--- config.mk ---
export PLATFORM = asap7
export DESIGN_NAME = dma
export DESIGN_NICKNAME = d
export VERILOG_FILES = /design/src/rtl/dma.sv
export SDC_FILE = /design/constraint.sdc
export NUM_CORES = 1
export LEC_CHECK = 0
export BUFFER_PORTS_ARGS = -buffer_cell BUFx2_ASAP7_75t_R
export CAP_MARGIN = 5
export CORE_MARGIN = 0.75
export CORE_UTILIZATION = 54
export CORNER = BC
export DETAILED_ROUTE_END_ITERATION = 8
export PLACE_DENSITY = 0.83
export SKIP_LAST_GASP = 1
export SYNTH_ARGS = -nofsm -noshare
export SYNTH_HDL_FRONTEND = slang
export SYNTH_SLANG_ARGS = --single-unit
--- constraint.sdc ---
# times in ps, capacitances in fF
create_clock -name clk -period 310 [get_ports clk]
set_clock_uncertainty 15 [all_clocks]
set_input_delay 46.5 -clock clk [delete_from_list [all_inputs] [get_ports clk]]
set_output_delay 46.5 -clock clk [all_outputs]
set_load 10 [all_outputs]
--- src/rtl/dma.sv ---
// Single-channel word-copy DMA engine: a register slave port for setup and a
// bus master that moves one word per bus tenure from SRC to DST.
module dma (
    input  logic        clk,
    input  logic        reset,
    input  logic        cs_,
    input  logic        as_,
    input  logic        rw,
    input  logic [1:0]  addr,
    input  logic [31:0] wr_data,
    output logic [31:0] rd_data,
    output logic        rdy_,
    output logic        irq,
    output logic        bus_req_,
    input  logic        bus_grnt_,
    output logic [29:0] bus_addr,
    output logic        bus_as_,
    output logic        bus_rw,
    output logic [31:0] bus_wr_data,
    input  logic [31:0] bus_rd_data,
    input  logic        bus_rdy_
);

    typedef enum logic [2:0] {
        S_IDLE    = 3'd0,
        S_REQ     = 3'd1,
        S_RD      = 3'd2,
        S_RD_WAIT = 3'd3,
        S_WR      = 3'd4,
        S_WR_WAIT = 3'd5,
        S_RELEASE = 3'd6
    } state_t;

    localparam logic [1:0] A_CTRL  = 2'd0;
    localparam logic [1:0] A_SRC   = 2'd1;
    localparam logic [1:0] A_DST   = 2'd2;
    localparam logic [1:0] A_COUNT = 2'd3;

    state_t      state_q, state_d;
    logic [29:0] src_q, src_d;
    logic [29:0] dst_q, dst_d;
    logic [15:0] count_q, count_d;
    logic [31:0] buf_q, buf_d;
    logic        ie_q, ie_d;
    logic        done_q, done_d;
    logic        abort_q, abort_d;
    logic        irq_q, irq_d;
    logic        rdy_q, rdy_d;
    logic [31:0] rd_data_q, rd_data_d;
    logic [29:0] bus_addr_q, bus_addr_d;
    logic        bus_rw_q, bus_rw_d;
    logic [31:0] bus_wr_data_q, bus_wr_data_d;

    logic        slv_access;
    logic        slv_wr;
    logic        ctrl_wr;
    logic        busy;
    logic        start;
    logic        count_zero;
    logic        wr_data_unused;

    assign slv_access     = ~cs_ & ~as_;
    assign slv_wr         = slv_access & ~rw;
    assign ctrl_wr        = slv_wr && (addr == A_CTRL);
    assign busy           = (state_q != S_IDLE);
    assign start          = ctrl_wr & wr_data[0] & ~busy;
    assign count_zero     = (count_q == 16'd0);
    assign wr_data_unused = &{1'b0, wr_data[31:30]};

    // State register
    always_ff @(posedge clk or negedge reset) begin
        if (!reset) begin
            state_q <= S_IDLE;
        end else begin
            state_q <= state_d;
        end
    end

    // Next-state logic; a pending abort is honoured only at REQ or RELEASE
    always_comb begin
        state_d = state_q;
        case (state_q)
            S_IDLE: begin
                if (start && !count_zero) state_d = S_REQ;
            end
            S_REQ: begin
                if (abort_q)         state_d = S_IDLE;
                else if (!bus_grnt_) state_d = S_RD;
            end
            S_RD: begin
                state_d = S_RD_WAIT;
            end
            S_RD_WAIT: begin
                if (!bus_rdy_) state_d = S_WR;
            end
            S_WR: begin
                state_d = S_WR_WAIT;
            end
            S_WR_WAIT: begin
                if (!bus_rdy_) state_d = S_RELEASE;
            end
            S_RELEASE: begin
                if (abort_q || count_zero) state_d = S_IDLE;
                else                       state_d = S_REQ;
            end
            default: begin
                state_d = S_IDLE;
            end
        endcase
    end

    // Output logic
    always_comb begin
        bus_as_  = 1'b1;
        bus_req_ = 1'b1;
        case (state_q)
            S_REQ: begin
                bus_req_ = abort_q;
            end
            S_RD, S_WR: begin
                bus_as_  = 1'b0;
                bus_req_ = 1'b0;
            end
            S_RD_WAIT, S_WR_WAIT: begin
                bus_req_ = 1'b0;
            end
            default: begin
                bus_as_  = 1'b1;
                bus_req_ = 1'b1;
            end
        endcase
    end

    // Register file, progress counters and master datapath
    always_comb begin
        src_d         = src_q;
        dst_d         = dst_q;
        count_d       = count_q;
        buf_d         = buf_q;
        ie_d          = ie_q;
        done_d        = done_q;
        abort_d       = abort_q;
        bus_addr_d    = bus_addr_q;
        bus_rw_d      = bus_rw_q;
        bus_wr_data_d = bus_wr_data_q;

        if (slv_wr && !busy) begin
            case (addr)
                A_SRC:   src_d   = wr_data[29:0];
                A_DST:   dst_d   = wr_data[29:0];
                A_COUNT: count_d = wr_data[15:0];
                default: ;
            endcase
        end

        if (ctrl_wr) begin
            ie_d = wr_data[1];
            if (wr_data[2])          done_d  = 1'b0;
            if (busy && !wr_data[0]) abort_d = 1'b1;
        end

        if (state_q == S_RD_WAIT && !bus_rdy_) begin
            buf_d = bus_rd_data;
        end

        if (state_q == S_WR_WAIT && !bus_rdy_) begin
            src_d   = src_q + 30'd1;
            dst_d   = dst_q + 30'd1;
            count_d = count_q - 16'd1;
        end

        // A set in the same cycle as a clear write must win
        if ((start && count_zero) ||
            (state_q == S_RELEASE && count_zero && !abort_q)) begin
            done_d = 1'b1;
        end

        if (state_d == S_IDLE) begin
            abort_d = 1'b0;
        end

        if (state_d == S_RD) begin
            bus_addr_d = src_q;
            bus_rw_d   = 1'b1;
        end else if (state_d == S_WR) begin
            bus_addr_d    = dst_q;
            bus_rw_d      = 1'b0;
            bus_wr_data_d = buf_d;
        end
    end

    // Slave response: registered so rdy_ and data appear the cycle after the strobe
    always_comb begin
        irq_d     = done_q & ie_q;
        rdy_d     = ~slv_access;
        rd_data_d = 32'd0;
        if (slv_access && rw) begin
            case (addr)
                A_CTRL:  rd_data_d = {29'd0, done_q, ie_q, busy};
                A_SRC:   rd_data_d = {2'd0, src_q};
                A_DST:   rd_data_d = {2'd0, dst_q};
                default: rd_data_d = {16'd0, count_q};
            endcase
        end
    end

    always_ff @(posedge clk or negedge reset) begin
        if (!reset) begin
            src_q         <= 30'd0;
            dst_q         <= 30'd0;
            count_q       <= 16'd0;
            buf_q         <= 32'd0;
            ie_q          <= 1'b0;
            done_q        <= 1'b0;
            abort_q       <= 1'b0;
            irq_q         <= 1'b0;
            rdy_q         <= 1'b1;
            rd_data_q     <= 32'd0;
            bus_addr_q    <= 30'd0;
            bus_rw_q      <= 1'b1;
            bus_wr_data_q <= 32'd0;
        end else begin
            src_q         <= src_d;
            dst_q         <= dst_d;
            count_q       <= count_d;
            buf_q         <= buf_d;
            ie_q          <= ie_d;
            done_q        <= done_d;
            abort_q       <= abort_d;
            irq_q         <= irq_d;
            rdy_q         <= rdy_d;
            rd_data_q     <= rd_data_d;
            bus_addr_q    <= bus_addr_d;
            bus_rw_q      <= bus_rw_d;
            bus_wr_data_q <= bus_wr_data_d;
        end
    end

    assign irq         = irq_q;
    assign rdy_        = rdy_q;
    assign rd_data     = rd_data_q;
    assign bus_addr    = bus_addr_q;
    assign bus_rw      = bus_rw_q;
    assign bus_wr_data = bus_wr_data_q;

endmodule
==> impl_metrics.toml, run 1 <==
[die]
fp.dieH_um = 17.9
die_w_um = 17.9
io_pins = 172
num_rows = 60
core_region_area_um2 = 265
start_util = 0.547
dieArea_um2 = 320

[synth]
yosysWarnings = 1
syn_area_um2 = 145
syn_inst = 1026
avgSynthCellArea_um2 = 0.141
synth_top_area_cell = "DFFASRHQNx1"
synth_cell_types = 41
ys_ff_latch = 177
yosysSeqAreaShare = 0.463
yosysTopAreaCellShare = 0.463
synth.area.top_cells = "DFFASRHQNx1 (46%), INVx1 (5.0%), NOR2x1 (3.9%)"

[routing]
drt_first_pass_iters = 4
drt_iter0_drc = 424
wl_m3_um = 1800
wl_m2_um = 1170
antenna_left = 0
drc_errors = 0
m4_length_um = 671
wl_per_cell_um = 2.30
vias_per_cell = 7.58
vias = 12200
drt-total-wl_um = 3710
dr.max_layer_used = "M6"

[critical_path]
r2r_start = "src_q[0]"
critPathSlowestCell = "DFFASRHQNx1"
critPathBufInv = 3
crit_family = "buffers and inverters"
cp_max_fo = 6
path_cells = "BUFx3 -> NAND2x1 -> OR4x1 -> INVx1 -> AOI211x1 -> BUFx2"
critPathCaptureType = "output pin"
worstPathArrival_ps = 235
r2r_setup_slack_ps = 43
crit_type = "register to output pin"
endpoint = "bus_req_"
r2r_cells = 5
crit_path_start_kind = "register"
crit_path_max_incr_delay_ps = 49
crit_required_ps = 249
reg2reg_to = "src_q[27]"
crit_start = "state_q[1]"
cp_num_cells = 6

[placed_design]
gp_congestion = 0.599
dpl-instance-area_um2 = 167
numPortBuffers = 167
post-dp-hpwl_um = 2540

[power_and_ir_drop]
vdd_drop_max_v = 0.0123
power_density_mw_per_mm2 = 24200
p_leak_uw = 0.0891

[grt]
grt-ovfl-total = 0
grt_pass1_wl_um = 5730
grt_max_degree = 48
grt.total_usage = 0.139
grt_pass1_vias = 10800

[cells_and_area]
mostFrequentLayoutCell = "BUFx2"
fillerInstances = 1247
seqCellArea_um2 = 67.1
fin_nets = 1554
multi_input_area_um2 = 65.1
syn_to_final_growth_pct = 26.3
final_area_um2 = 183
drive_above_1_share = 0.344
diodes = 0
mostFrequentLayoutCells = "BUFx2 (293), DFFASRHQNx1 (177), TIEHIx1 (177)"

[timing]
worst_pin_slew_ps = 112
slew_violations = 0
fmax_mhz = 3370
tns_ps = 0
rsz0062_at_grt = "no"
setup_violations = 0
timing.hold.ws_ps = 1.59
final.period_utilization = 0.957
maxSlewHeadroom = 0.649
hold_violations = 0
finalCriticalPeriod_ps = 297

[clock_tree]
clockRootBuffer = "BUFx4"
clk_latency_ps = 65
ctsHtreeMaxLevel = 4
cts_buffers = 17
cts_tree = "done"
cts_sinks = 177
clockBufferDepth = 2
clk_pin_slew_worst_paths_ps = 16

[hold_path]
hold_class = "input port to register"

[status]
status = "finished, final reports clean"

[job]
cap_viol_max_count = 0
==> stage by stage <==
step           power, µW  instances   util  setup slack (ps)
5_1_grt             4540       1614  0.690              5.84
3_3_place_gp        3570       1454  0.629              52.7
3_5_place_dp        3600       1454  0.629              51.6
6_report            4430       1614  0.690              13.4
4_1_cts             4390       1607  0.688              7.04
2_1_floorplan       3210       1203      -              67.3
==> what timing repair did <==
action | CTS | global route
setup endpoints to repair | 0 | 1
hold buffers | 121 | 6
gates resized for setup | 0 | 0
endpoints found under the hold margin | 140 | 7
setup buffers | 0 | 1
==> cell usage after synthesis, drive strengths merged <==
master and number:
AOI221 4, TIEHI 1, AND2 26, AO222 2, AOI211 6, AND4 13, OR3 45, NAND3 1
AO221 29, AO22 6, NAND2 38, NOR2 65, NOR3 5, XOR2 2, OA222 2, OA211 35
AND3 36, OR4 26, INV 165, AOI22 2, BUF 72, TIELO 1, DFFASRHQN 177, OA21 37
OAI21 24, OAI22 21, OR2 22, OA22 18, AO32 22, XNOR2 1, MAJ 1, AND5 2
OR5 11, AOI21 45, AO21 63
==> worst register-to-register path, stage delays in order, from the launching register on <==
cell         delay [ps]
DFFASRHQNx1          58
OR4x1                48
OR4x1                49
OR2x6                32
OR4x1                30
OA211x2              28
==> final cells by class <==
| type | instances | share of cell area |
|---|---|---|
| clock buffers | 19 | 0.0210 |
| clock inverters | 13 | 0.0173 |
| inverters | 165 | 0.0394 |
| multi-input cells | 610 | 0.356 |
| flip-flops and latches | 177 | 0.367 |
| well taps | 120 | 0.0191 |
| tie cells | 179 | 0.0428 |
| repair buffers | 331 | 0.138 |
==> power by group <==
| part | switching (µW) | leakage, µW | internal (µW) |
|---|---|---|---|
| sequential | 408 | 0.0201 | 1250 |
| clock | 386 | 0.00496 | 388 |
| combinational | 1240 | 0.0640 | 752 |
| total | 2030 | 0.0891 | 2390 |
==> state kept, by name, summed over array words and instances, names as in the netlist, 3 cells and up <==
name	cells
state_q	3
rd_data	30
bus_wr_data	32
count_q	16
bus_addr	30
src_q	30
dst_q	30
==> worst min-delay path by stage <==
stage                              start        endpoint  slack, ps  cells past startpoint
after floorplan                    reset          bus_rw          6                      0
after global placement      bus_addr[18]    bus_addr[18]         23                      1
after detailed placement    bus_addr[26]    bus_addr[26]         23                      1
after CTS                    wr_data[27]       src_q[27]      0.003                      3
after global routing         wr_data[11]       dst_q[11]        0.4                      3
final                     bus_rd_data[5]  bus_wr_data[5]          2                      5
==> cell families (layout without fill, tap and decap cells) <==
group | count (synthesis) | in the layout | share of synthesized area
compound gates | 316 | 316 | 0.259
xor+xnor | 3 | 3 | 0.00332
fa+ha+maj | 1 | 1 | 0.000906
buf+inv | 237 | 528 | 0.0872
flops | 177 | 177 | 0.463
other cells | 2 | 179 | 0.000604
simple gates | 290 | 290 | 0.186
==> per-layer routing <==
metal	vias up	global-route usage
M1	4312	-
M6	0	0
M5	2	0.0219
M3	1284	0.279
M4	109	0.0425
M7	-	0
M2	6528	0.341
Note: power is estimated with default switching activity, not from simulation.
==> inputs of run 2 (changes only) <==
--- a/config.mk
+++ b/config.mk
@@ -12,6 +12,7 @@
 export CORNER = BC
 export DETAILED_ROUTE_END_ITERATION = 8
 export PLACE_DENSITY = 0.83
+export RECOVER_POWER = 50
 export SKIP_LAST_GASP = 1
 export SYNTH_ARGS = -nofsm -noshare
 export SYNTH_HDL_FRONTEND = slang
==> run 2 against run 1 <==
Effect of this change:
- global-route usage unchanged
- critical path depth did not move
- count of clock-buffer cells in the layout stayed put
- clock power about the same
- first-iteration DRC count grew 1.2%
- sequential power about the same
- setup slack better by 0.80 ps
- sequential share of layout area hardly changed
- worst hold slack worse by 0.15 ps
- critical endpoint unchanged
==> impl_metrics.toml, run 2 (synthesized netlist as in run 1, its figures left out) <==
[status]
status = "finished, final reports clean"

[critical_path]
crit_type = "register to output pin"
r2r_cells = 5
cp_max_fo = 6
reg2reg_to = "src_q[27]"
crit_path_start_kind = "register"
r2r_start = "src_q[0]"
critPathBufInv = 3
critPathCaptureType = "output pin"
path_cells = "BUFx3 -> NAND2x1 -> OR4x1 -> INVx1 -> AOI211x1 -> BUFx2"
worstPathArrival_ps = 234
crit_required_ps = 249
critPathSlowestCell = "DFFASRHQNx1"
crit_family = "buffers and inverters"
r2r_setup_slack_ps = 43
crit_path_max_incr_delay_ps = 49

[clock_tree]
clk_pin_slew_worst_paths_ps = 16
clockBufferDepth = 2
cts_tree = "done"
clockRootBuffer = "BUFx4"
ctsHtreeMaxLevel = 4
cts_buffers = 17
cts_sinks = 177
clk_latency_ps = 65

[cells_and_area]
mostFrequentLayoutCell = "BUFx2"
drive_above_1_share = 0.344
syn_to_final_growth_pct = 26.1
largest_register_ffs = 32
final_area_um2 = 183
fillerInstances = 1255
final_util = 0.689
diodes = 0
fin_nets = 1554
multi_input_area_um2 = 65.1
seqCellArea_um2 = 67.1
mostFrequentLayoutCells = "BUFx2 (302), DFFASRHQNx1 (177), TIEHIx1 (177)"

[routing]
drt-total-wl_um = 3710
wl_per_cell_um = 2.30
drc_errors = 0
vias_per_cell = 7.56
vias = 12200
drt_iter0_drc = 429
antenna_left = 0
drt_first_pass_iters = 4

[die]
io_pins = 172
start_util = 0.547
fp.dieH_um = 17.9
dieArea_um2 = 320
num_rows = 60
die_w_um = 17.9
core_region_area_um2 = 265

[placed_design]
gp_congestion = 0.599
post-dp-hpwl_um = 2540
numPortBuffers = 167
dpl-instance-area_um2 = 167

[timing]
slew_violations = 0
finalCriticalPeriod_ps = 296
maxSlewHeadroom = 0.557
rsz0062_at_grt = "no"
hold_violations = 0
worst_pin_slew_ps = 142
fmax_mhz = 3380
setup_violations = 0
final.period_utilization = 0.954
tns_ps = 0

[grt]
grt_pass1_wl_um = 5730
grt.total_usage = 0.139
grt_pass1_vias = 10800
grt_max_degree = 48
grt-ovfl-total = 0

[power_and_ir_drop]
vdd_drop_max_v = 0.0124
p_leak_uw = 0.0887
power_density_mw_per_mm2 = 24200

[hold_path]
min_path_cells = 5
hp-start = "bus_rd_data[5]"
hold_end = "bus_wr_data[5]"
hold_class = "input port to register"

[job]
cap_viol_max_count = 0
-- run 2: cell types whose count changed in the layout (fill, tap and decap cells not counted) --
cell	before	now
BUFx2	293	302
BUFx3	28	21
BUFx6f	10	8
-- run 2: final cells by class --
cell class	count	share of cell area
clock buffer	19	0.0210
clock inverter	13	0.0173
inverter	165	0.0395
multi-input combinational	610	0.356
sequential	177	0.367
tap	120	0.0191
tie	179	0.0428
timing repair buffer	331	0.137
-- run 2: worst max path at each step --
stage	to	depth (start not counted)	slack [ps]	startpoint
finish	bus_req_	6	14	state_q[1]
global route	bus_req_	6	6	state_q[1]
CTS	bus_req_	6	7	state_q[1]
detailed placement	src_q[27]	5	52	src_q[0]
global placement	src_q[27]	5	53	src_q[0]
floorplan	bus_req_	5	67	state_q[2]
-- run 2: per-layer routing --
metal | wire length (µm) | vias up | track usage
M1 | - | 4312 | -
M2 | 1170 | 6483 | 0.341
M3 | 1790 | 1295 | 0.279
M4 | 676 | 113 | 0.0425
M5 | 69 | 2 | 0.0219
M6 | 3 | 0 | 0
M7 | 0 | - | 0
-- run 2: timing repair --
item | CTS | global route
hold buffers | 121 | 6
hold endpoints to repair | 140 | 7
setup buffers | 0 | 1
gates resized for setup | 0 | 0
endpoints found under the setup margin | 0 | 1
-- run 2: power breakdown --
group | internal, µW | total [µW] | switching [µW]
sequential | 1250 | 1660 | 409
combinational | 750 | 1990 | 1240
clock | 388 | 774 | 386
-- run 2: stage by stage --
| step | std cells | hold slack (ps) | total power (µW) | setup slack (ps) |
|---|---|---|---|---|
| 3_3_place_gp | 1454 | 22.7 | 3570 | 52.7 |
| 3_5_place_dp | 1454 | 23.1 | 3600 | 51.6 |
| 6_report | 1614 | 1.44 | 4430 | 14.2 |
| 2_1_floorplan | 1203 | 5.71 | 3210 | 67.3 |
| 4_1_cts | 1607 | 0.00321 | 4390 | 7.04 |
| 5_1_grt | 1614 | 0.445 | 4530 | 6.41 |
-- run 2: worst register-to-register path, stage delays in order (launching register included) --
cell	delay [ps]
DFFASRHQNx1	58
OR4x1	48
OR4x1	49
OR2x6	32
OR4x1	30
OA211x2	28
==> inputs of run 3 (changes only) <==
--- a/config.mk
+++ b/config.mk
@@ -11,6 +11,7 @@
 export CORE_UTILIZATION = 54
 export CORNER = BC
 export DETAILED_ROUTE_END_ITERATION = 8
+export MAX_ROUTING_LAYER = M5
 export PLACE_DENSITY = 0.83
 export RECOVER_POWER = 50
 export SKIP_LAST_GASP = 1
==> run 3 against run 2 <==
Effect of this change:
- first-iteration DRC count increased by 10%
- power decreased by 0.87%
- setup slack got worse by 5.1 ps
- fmax decreased by 1.7%
- register-to-register slack got worse by 9 ps
- global-route usage increased by 4.2 points
- via count decreased by 0.30%
- count of clock-buffer cells in the layout unchanged
- combinational power about the same
- final cell count decreased by 0.56%
- critical path depth unchanged
- largest power group unchanged
- clock power decreased by 4.4%
==> impl_metrics.toml, run 3 (synthesized netlist as in run 1, its figures left out) <==
[clock_tree]
clockRootBuffer = "BUFx4"
clk_latency_ps = 66
cts_buffers = 17
cts_sinks = 177
cts_tree = "done"
ctsHtreeMaxLevel = 4
clockBufferDepth = 2
clk_pin_slew_worst_paths_ps = 15

[critical_path]
cp_max_fo = 8
crit_path_start_kind = "register"
crit_required_ps = 249
critPathSlowestCell = "DFFASRHQNx1"
critPathCaptureType = "output pin"
worstPathArrival_ps = 239
crit_family = "buffers and inverters"
path_cells = "BUFx3 -> NAND2x1 -> OR4x1 -> INVx1 -> AOI211x1 -> BUFx3"
crit_type = "register to output pin"
cpMostUsedCell = "BUFx3"
crit_path_max_incr_delay_ps = 44
critPathBufInv = 3

[hold_path]
hold_class = "input port to register"

[cells_and_area]
fin_nets = 1545
diodes = 0
syn_to_final_growth_pct = 24.9
largest_register_ffs = 32
drive_above_1_share = 0.340
mostFrequentLayoutCells = "BUFx2 (297), DFFASRHQNx1 (177), TIEHIx1 (177)"
stdcell_count = 1605
fillerInstances = 1263
mostFrequentLayoutCell = "BUFx2"

[timing]
slew_violations = 0
tns_ps = 0
finalCriticalPeriod_ps = 301
worst_pin_slew_ps = 255
fmax_mhz = 3320
final.period_utilization = 0.971
rsz0062_at_grt = "no"
hold_violations = 0
setup_violations = 0
maxSlewHeadroom = 0.202

[routing]
drc_errors = 0
drt_first_pass_iters = 4
vias = 12200
drt-total-wl_um = 3680
drt_iter0_drc = 473
vias_per_cell = 7.58
wl_per_cell_um = 2.29
antenna_left = 0

[grt]
grt.total_usage = 0.181
m2_usage = 0.345
grtUsagem3 = 0.272
grt-ovfl-total = 0
grt_max_degree = 70
grt_pass1_vias = 10800
busiest_layer = "M2"
use_m4 = 0.0442
grt_pass1_wl_um = 5730

[status]
status = "finished, final reports clean"

[die]
dieArea_um2 = 320
fp.dieH_um = 17.9
start_util = 0.547
num_rows = 60
io_pins = 172
core_region_area_um2 = 265
die_w_um = 17.9

[placed_design]
dp_cells = 1444
post-dp-hpwl_um = 2540
numPortBuffers = 167
gp_congestion = 0.683

[power_and_ir_drop]
p_leak_uw = 0.0876
vdd_drop_max_v = 0.0136
power_density_mw_per_mm2 = 24300

[job]
cap_viol_max_count = 0
-- run 3: layer usage --
layer  vias to the layer above  wire (µm)
M4                         102        662
M5                           0         65
M2                        6546       1190
M1                        4294          -
M6                           0          0
M7                           -          0
M3                        1226       1760
-- run 3: tightest hold or removal path: cells and delay by family --
family / cells / cell delay, ps
buf+inv: 2 / 26
compound gates: 1 / 19
-- run 3: area by class of cell --
class	count	area [µm²]	share of cell area
sequential	177	67.1	0.371
multi-input combinational	610	65.1	0.360
timing repair buffer	322	24.2	0.134
tie	179	7.83	0.0433
inverter	165	7.22	0.0399
clock buffer	19	3.72	0.0206
tap	120	3.50	0.0193
clock inverter	13	2.22	0.0123
-- run 3: path summary, 6_finish.rpt --
path / cells after the start / from / end / slack (ps)
min: 3 / wr_data[8] / src_q[8] / 1
max in group asynchronous: 4 / reset / rdy_ / 161
min reg2reg: 1 / bus_addr[26] / bus_addr[26] / 23
max: 6 / state_q[1] / bus_req_ / 9
min in group asynchronous: 4 / reset / count_q[3] / 9
max reg2reg: 8 / state_q[2] / dst_q[28] / 34
-- run 3: power by group --
group / internal (µW) / switching (µW) / total (µW)
Combinational: 749 / 1240 / 1980
Sequential: 1260 / 406 / 1660
Clock: 368 / 372 / 740
-- run 3: per-stage QoR --
step / cell area, µm² / hold WS (ps) / utilization / worst slack, ps / power, µW
final: 181 / 1.40 / 0.682 / 9.10 / 4390
after global routing: 181 / 0.263 / 0.682 / 0.148 / 4500
after CTS: 181 / 0.111 / 0.683 / 8.48 / 4360
after detailed placement: 166 / 23.1 / 0.625 / 31.4 / 3590
after global placement: 166 / 22.8 / 0.625 / 31.1 / 3560
after floorplan: 153 / 5.71 / - / 67.3 / 3210
-- run 3: timing repair --
item | CTS | global route
gates resized for setup | 1 | 0
endpoints found under the setup margin | 1 | 0
hold buffers | 125 | 2
hold endpoints to repair | 135 | 3
setup buffers | 2 | 0
